## config.mk

```make
export PLATFORM = asap7
export DESIGN_NAME = mem_port_arbiter
export DESIGN_NICKNAME = d
export VERILOG_FILES = /design/src/rtl/mem_port_arbiter_pkg.sv /design/src/rtl/mem_port_arbiter.sv
export SDC_FILE = /design/constraint.sdc
export NUM_CORES = 1
export LEC_CHECK = 0
export BUFFER_PORTS_ARGS = -buffer_cell BUFx2_ASAP7_75t_R
export CORE_MARGIN = 1
export CORE_UTILIZATION = 40
export CORNER = WC
export DETAILED_ROUTE_END_ITERATION = 10
export PLACE_DENSITY_LB_ADDON = 0.12
export SYNTH_ARGS = -nofsm -noshare
export SYNTH_HDL_FRONTEND = slang
export SYNTH_SLANG_ARGS = --single-unit
```

## constraint.sdc

```tcl
# times in ps, capacitances in fF
create_clock -name clk -period 443 [get_ports clk]
set_input_delay 88.6 -clock clk [delete_from_list [all_inputs] [get_ports clk]]
set_output_delay 88.6 -clock clk [all_outputs]
set_load 3 [all_outputs]
```

## src/rtl/mem_port_arbiter_pkg.sv

```systemverilog
// Shared types for the unified-memory port arbiter: FSM states, port owners
// and the round-robin grant rule.
package mem_port_arbiter_pkg;

  typedef enum logic [1:0] {
    IDLE  = 2'd0,
    ISSUE = 2'd1,
    WAIT  = 2'd2,
    DONE  = 2'd3
  } state_e;

  typedef enum logic {
    OWN_IF = 1'b0,
    OWN_D  = 1'b1
  } owner_e;

  localparam int unsigned CNT_W = 2;

  // On a tie the port that did not win last time is granted.
  function automatic owner_e rr_pick(logic if_req, logic d_req, owner_e last_grant);
    if (if_req && d_req) return (last_grant == OWN_IF) ? OWN_D : OWN_IF;
    else if (d_req)      return OWN_D;
    else                 return OWN_IF;
  endfunction

endpackage

```

## src/rtl/mem_port_arbiter.sv

```systemverilog
// Arbitrates the multicycle CPU's single memory between instruction fetch and
// load/store, sequencing each access as IDLE -> ISSUE -> (WAIT) -> DONE.
module mem_port_arbiter
  import mem_port_arbiter_pkg::*;
#(
  parameter int ADDR_W  = 8,
  parameter int DATA_W  = 32,
  parameter int MEM_LAT = 1
) (
  input  logic              clk,
  input  logic              reset,
  input  logic              if_req,
  input  logic [ADDR_W-1:0] if_addr,
  output logic [DATA_W-1:0] if_rdata,
  output logic              if_valid,
  input  logic              d_req,
  input  logic              d_we,
  input  logic [ADDR_W-1:0] d_addr,
  input  logic [DATA_W-1:0] d_wdata,
  output logic [DATA_W-1:0] d_rdata,
  output logic              d_valid,
  output logic [ADDR_W-1:0] mem_addr,
  output logic [DATA_W-1:0] mem_wdata,
  output logic              mem_we,
  input  logic [DATA_W-1:0] mem_rdata,
  output logic              busy
);

  localparam logic [CNT_W-1:0] LAT_M1 = CNT_W'(MEM_LAT - 1);

  state_e            state_q;
  owner_e            owner_q;
  owner_e            last_grant_q;
  owner_e            grant_d;
  logic              we_q;
  logic [CNT_W-1:0]  cnt_q;
  logic [ADDR_W-1:0] mem_addr_q;
  logic [DATA_W-1:0] mem_wdata_q;
  logic              mem_we_q;
  logic [DATA_W-1:0] if_rdata_q;
  logic [DATA_W-1:0] d_rdata_q;
  logic              if_valid_q;
  logic              d_valid_q;
  logic              busy_q;

  always_comb begin
    grant_d = rr_pick(if_req, d_req, last_grant_q);
  end

  // mem_addr_q/mem_wdata_q double as the transaction latch; they are cleared
  // on the way back to IDLE so the memory pins read 0 between accesses.
  always_ff @(posedge clk) begin
    if (!reset) begin
      state_q      <= IDLE;
      owner_q      <= OWN_IF;
      last_grant_q <= OWN_D;
      we_q         <= 1'b0;
      cnt_q        <= '0;
      mem_addr_q   <= '0;
      mem_wdata_q  <= '0;
      mem_we_q     <= 1'b0;
      if_rdata_q   <= '0;
      d_rdata_q    <= '0;
      if_valid_q   <= 1'b0;
      d_valid_q    <= 1'b0;
      busy_q       <= 1'b0;
    end else begin
      if_valid_q <= 1'b0;
      d_valid_q  <= 1'b0;
      case (state_q)
        IDLE: begin
          if (if_req || d_req) begin
            state_q <= ISSUE;
            owner_q <= grant_d;
            busy_q  <= 1'b1;
            if (grant_d == OWN_D) begin
              mem_addr_q  <= d_addr;
              mem_wdata_q <= d_wdata;
              we_q        <= d_we;
              mem_we_q    <= d_we;
            end else begin
              mem_addr_q  <= if_addr;
              mem_wdata_q <= '0;
              we_q        <= 1'b0;
              mem_we_q    <= 1'b0;
            end
          end
        end
        ISSUE: begin
          mem_we_q <= 1'b0;
          if (we_q) begin
            state_q   <= DONE;
            d_valid_q <= 1'b1;
          end else begin
            state_q <= WAIT;
            cnt_q   <= LAT_M1;
          end
        end
        WAIT: begin
          if (cnt_q == '0) begin
            state_q <= DONE;
            if (owner_q == OWN_IF) begin
              if_rdata_q <= mem_rdata;
              if_valid_q <= 1'b1;
            end else begin
              d_rdata_q <= mem_rdata;
              d_valid_q <= 1'b1;
            end
          end else begin
            cnt_q <= cnt_q - 1'b1;
          end
        end
        DONE: begin
          state_q      <= IDLE;
          last_grant_q <= owner_q;
          busy_q       <= 1'b0;
          we_q         <= 1'b0;
          mem_addr_q   <= '0;
          mem_wdata_q  <= '0;
        end
        default: state_q <= IDLE;
      endcase
    end
  end

  always_comb begin
    mem_addr  = mem_addr_q;
    mem_wdata = mem_wdata_q;
    mem_we    = mem_we_q;
    if_rdata  = if_rdata_q;
    d_rdata   = d_rdata_q;
    if_valid  = if_valid_q;
    d_valid   = d_valid_q;
    busy      = busy_q;
  end

endmodule

```

==> flow_metrics.tcl, run 1 <==
set metrics [dict create \
    required_ps 552 \
    p_leak_nw 1280 \
    yosysMostFrequentCell "INVx1" \
    multi_input_area_um2 26.9 \
    portBuffers 192 \
    synth_cells 600 \
    synthTopCellsByCount "INVx1 (116), DFFHQNx1 (115), OA211x2 (74)" \
    worstHoldPathCells 2 \
    seq_area_um2 33.5 \
    period_share_pct 90.7 \
    max-slew-margin-rel_pct 50.5 \
    grt_util_all_layers_pct 7.78 \
    fmax_mhz 2490 \
    hp-class "primary input to flip-flop" \
    grt_pass1_wl_um 2450 \
    start_util_pct 40.5 \
    synth_comb_area_leader "compound AO/OA/AOI/OAI gates" \
    critPathKind "flip-flop to flip-flop" \
    hold_viol_final 0 \
    slowest_delay_ps 102 \
    p_sw_mw 0.205 \
    wl_per_cell_um 1.87 \
    placed_cells 801 \
    ant_nets 0 \
    die_x_um 15.6 \
    syn_avg_cell_area_um2 0.123 \
    synth.yosys.seq_area_share_pct 45.3 \
    cts_tree "done" \
    grt_overflow 0 \
    vdd_drop_max_mv 3.04 \
    crit_fanout 19 \
    crit_path_top_delay_cell "OR5x2" \
    postCtsSetupBuffers 0 \
    ys.warnings.count 1 \
    viasPerCell 6.34 \
    power_mw 0.766 \
    clkLatencyLatePin_ps 120 \
    cp-end-kind "flip-flop" \
    skew_ps 7.23 \
    cts_buffers 17 \
    setup_violations 0 \
    status "finished, final reports clean" \
    r2r_start "cnt_q[0]" \
    cts_buffer_depth 2 \
    cap_violations 0 \
    maxSlewViolCount 0 \
    fillers 974 \
    grt_pass1_vias 5159 \
    seq_power_share_pct 38.9 \
    sw_frac_of_total_pct 26.8 \
    num_io_pins 193 \
    path_cells "INVx1, OR5x2, BUFx2, OR2x2, OA211x2" \
    start_kind "flip-flop" \
    drcViolationCount 0 \
    hold_end "if_rdata[11]" \
    cp-startpoint "cnt_q[0]" \
    rsz0062_at_grt "no" \
    fin_crit_ps 402 \
    synthTopCellsByArea "DFFHQNx1 (45%), OA211x2 (12%), INVx1 (6.9%)" \
    hold_start "mem_rdata[11]" \
    r2r_end "d_rdata[29]" \
    layout-drive-gt1-share_pct 56.5 \
    synth_ff_type "DFFHQNx1" \
    reg2regPathDepth 5 \
    p_int_mw 0.559 \
    syn-cell-area_um2 74.1 \
    dr.pass1.iters 4 \
    clk_pin_slew_ps 22 \
    root_buffer "BUFx4" \
    yosysUniqueCellTypes 23 \
    rows 50 \
    cts.sink_count 115 \
    path_buf_inv 2 \
    place_congestion 0.561 \
    synth-simple-area-share_pct 14.6 \
    die-area_um2 244 \
    grt_max_degree 49 \
    cts-resized-gates 0 \
    ys_seq_elements 115 \
    drt-initial-drc-count 96 \
    nets 805 \
    synth_compound_area_share_pct 21.4 \
    synth_top_cell_by_area "DFFHQNx1" \
    routed-via-count 5284 \
    core_area_um2 183 \
    routed_wl_um 1550 \
    area_delta_synth_final_pct 21.3 \
    p_per_area_nw_per_um2 8520 \
    place_hpwl_um 1150 \
    r2r_slack_ps 41 \
    finalSetupTns_ps 0 \
    diodes 0 \
    holdBufCountCts 0 \
    syn-num-nets 685 \
    synth_fa_ha_area_share_pct 0 \
    synth_top_area_share_pct 45.3 \
    cts_max_level 4 \
    pwr-share-comb_pct 22.1 \
    async_reset_ff_share_pct 0 \
    final_core_util_pct 49.1 \
    cp_top_family "simple AND/OR/NAND/NOR gates" \
    layoutNonFillerInstCount 833 \
    die-height_um 15.6 \
    synth_xor_area_share_pct 0.217 \
    clkPwrFrac_pct 39.0 \
    tightest_slew_ps 158 \
    worstPathArrival_ps 511 \
]
-- power groups by stage --
stage	Clock [mW]	Sequential (mW)	Combinational, mW
2_1_floorplan	0	0.303	0.142
3_3_place_gp	0	0.305	0.170
3_5_place_dp	0	0.306	0.170
4_1_cts	0.302	0.298	0.171
5_1_grt	0.313	0.299	0.179
6_report	0.299	0.297	0.169
-- how the worst max path moves through the flow --
stage                         end  depth (start not counted)
floorplan            if_rdata[29]                          8
global placement    mem_wdata[23]                          6
detailed placement  mem_wdata[23]                          6
CTS                   d_rdata[29]                          5
global route           d_rdata[0]                          5
finish                d_rdata[29]                          5
-- metal layers --
metal | vias to the layer above | GRT usage, % | wire (µm)
M7 | - | 0 | 0
M6 | 0 | 0 | 0
M5 | 0 | 3.01 | 80
M4 | 97 | 4.99 | 196
M3 | 365 | 13.7 | 662
M2 | 2697 | 16.8 | 615
M1 | 2125 | - | -
-- cells by family (layout without fill, tap and decap cells) --
family / count (synthesis) / after routing
compound gates: 138 / 138
xor+xnor: 1 / 1
buf+inv: 223 / 356
flops: 115 / 115
simple gates: 123 / 123
-- placed cells by master (no fill, tap or decap) --
cell type  instances
BUFx5              2
INVx1            116
OR5x1              1
INVx3              6
BUFx4              1
BUFx3              2
AND2x2            45
BUFx6f             6
INVx2              1
AO22x1             8
INVx6              1
AOI21x1            2
AND3x1             4
NOR2x1             4
BUFx4f             1
OR3x1              1
AO21x1             1
INVx5              2
OR5x2              1
DFFHQNx1         115
OA21x2            21
OR2x2             32
BUFx24             2
BUFx2            197
BUFx10            19
OA211x2           74
NAND2x1           34
OR4x1              1
AO32x1            32
XOR2x2             1
-- area by class of cell --
class,instances,area share [%]
sequential,115,37.3
multi-input combinational,262,29.9
timing repair buffer,206,17.3
inverter,118,5.79
clock buffer,24,5.62
tap,100,3.25
clock inverter,8,0.763
-- registers in the layout, summed over array words and instances, names as in the netlist --
signal and flops:
busy 1, cnt_q 2, d_rdata 32, d_valid 1, if_rdata 32, if_valid 1, last_grant_q 1, mem_addr 8
mem_wdata 32, mem_we 1, owner_q 1, state_q 2, we_q 1
-- metrics by stage --
stage               hold WS [ps]  instance area (µm²)  setup slack, ps
global placement            95.0                 84.1             49.8
CTS                         15.1                 89.8             41.8
global route                9.44                 89.8             30.9
floorplan                   92.1                 74.1             41.1
detailed placement          96.1                 84.1             47.2
finish                      18.9                 89.8             41.4
(Power assumes the default switching activity.)
==> inputs of run 2 (changes only) <==
- clock period: 443 -> 340 ps (I/O delays scaled with it)
==> run 2 against run 1 <==
The flow now finishes with violations (setup timing). Sequential share of layout area down 3.7 points. Sequential power increased by 30%. Clock power rose by 36%. Critical path depth did not move. Count of clock-buffer cells in the layout fell by 2. Register-to-register slack got worse by 66 ps. Routed wire length is 7.4% higher. Critical endpoint is now d_rdata[20]. Largest power group unchanged.
==> flow_metrics.tcl, run 2 (synthesis results as in run 1) <==
set metrics [dict create \
    cp-end-kind "flip-flop" \
    cts_buffers 17 \
    ant_nets 0 \
    crit_fanout 13 \
    m3WireLength_um 744 \
    maxSlewViolCount 0 \
    drt-initial-drc-count 101 \
    critPathKind "flip-flop to flip-flop" \
    fillers 1015 \
    slowest_delay_ps 100 \
    p_leak_nw 1500 \
    root_buffer "BUFx4" \
    reg2regPathDepth 5 \
    core_area_um2 183 \
    portBuffers 192 \
    crit_path_top_delay_cell "OR5x2" \
    path_cells "INVx4, OR5x2, BUFx6f, OR2x2, OA211x2" \
    placed_cells 813 \
    routed_wl_um 1670 \
    layout_setup_ws_ps -24.4 \
    violations "setup timing" \
    num_io_pins 193 \
    layout-drive-gt1-share_pct 63.9 \
    setup_violations 103 \
    final_common_cell "BUFx2" \
    cts.sink_count 115 \
    hold_viol_final 0 \
    required_ps 449 \
    status "finished with violations" \
    period_share_pct 107 \
    area_delta_synth_final_pct 34.5 \
    cts_max_level 4 \
    rsz0062_at_grt "yes" \
    viasPerCell 6.15 \
    routed-via-count 5679 \
    cts_tree "done" \
    die_x_um 15.6 \
    p_per_area_nw_per_um2 10800 \
    fin_crit_ps 364 \
    nets 895 \
    post-route-cell-area_um2 99.6 \
    grt_util_all_layers_pct 8.04 \
    grt_pass1_vias 5498 \
    worstPathArrival_ps 474 \
    dr.pass1.iters 4 \
    diodes 0 \
    m2_length_um 628 \
    start_kind "flip-flop" \
    clkLatencyLatePin_ps 120 \
    drcViolationCount 0 \
    max-slew-margin-rel_pct 64.2 \
    grt_overflow 0 \
    hp-class "primary input to flip-flop" \
    grt_max_degree 51 \
    skew_ps 7.23 \
    m4_length_um 207 \
    start_util_pct 40.5 \
    worstHoldPathCells 3 \
    layout_common_cells "BUFx2 (245), INVx1 (115), DFFHQNx1 (115)" \
    tightest_slew_ps 115 \
    dpl-instance-area_um2 86.2 \
    fmax_mhz 2740 \
    finalSetupTns_ps -1462 \
    die-height_um 15.6 \
    rows 50 \
    layoutNonFillerInstCount 923 \
    place_hpwl_um 1160 \
    wl_per_cell_um 1.81 \
    cts_buffer_depth 2 \
    clk_pin_slew_ps 22 \
    vdd_drop_max_mv 3.78 \
    cap_violations 0 \
    whs_ps 8.97 \
    grt_pass1_wl_um 2550 \
    pre_cts_ws_ps -29.7 \
    die-area_um2 244 \
    place_congestion 0.551 \
]
run 2: layout make-up:
cell class                 count  area [µm²]  share of cell area (%)
clock inverter                10       0.977                   0.981
clock buffer                  22        5.00                    5.02
multi-input combinational    262        28.1                    28.2
inverter                     118        5.23                    5.25
sequential                   115        33.5                    33.7
tap                          100        2.92                    2.93
timing repair buffer         296        23.9                    24.0
run 2: per-stage QoR:
step / util [%] / power (mW)
after floorplan: - / 0.609
after CTS: 52.7 / 1.06
final: 54.4 / 1.08
after global routing: 54.4 / 1.11
after global placement: 47.1 / 0.635
after detailed placement: 47.1 / 0.638
run 2: metal layers:
metal / vias up / part of all wire [%] / track usage, %
M1: 2305 / - / -
M2: 2880 / 38 / 17.0
M3: 383 / 45 / 14.6
M4: 111 / 12 / 4.62
M5: 0 / 5.3 / 3.47
M6: 0 / 0 / 0
M7: - / 0 / 0
run 2: what timing repair did:
action / CTS / global route
gates resized for setup: 12 / 48
endpoints found under the hold margin: 34 / 1
cloned: 0 / 6
hold buffers: 33 / 1
endpoints found under the setup margin: 123 / 134
setup buffers: 19 / 19
pin swaps: 2 / 16
run 2: path summary, 6_finish.rpt:
check                            startpoint             to  slack [ps]
worst max-delay path             state_q[0]    d_rdata[20]         -24
worst min register to register   d_rdata[3]     d_rdata[3]         114
worst min-delay path            d_wdata[14]  mem_wdata[14]           9
worst max register to register   state_q[0]    d_rdata[20]         -24
run 2: worst max-delay path, delay by kind of cell, from the launching register on:
kind | cells | cell delay [ps]
buffers and inverters | 2 | 64
AO/OA/AOI/OAI | 1 | 52
AND/OR/NAND/NOR | 2 | 137
flip-flops | 1 | 98
run 2: power breakdown:
part           internal, mW  switching, mW
combinational         0.150          0.135
clock                 0.258          0.147
sequential            0.370         0.0146
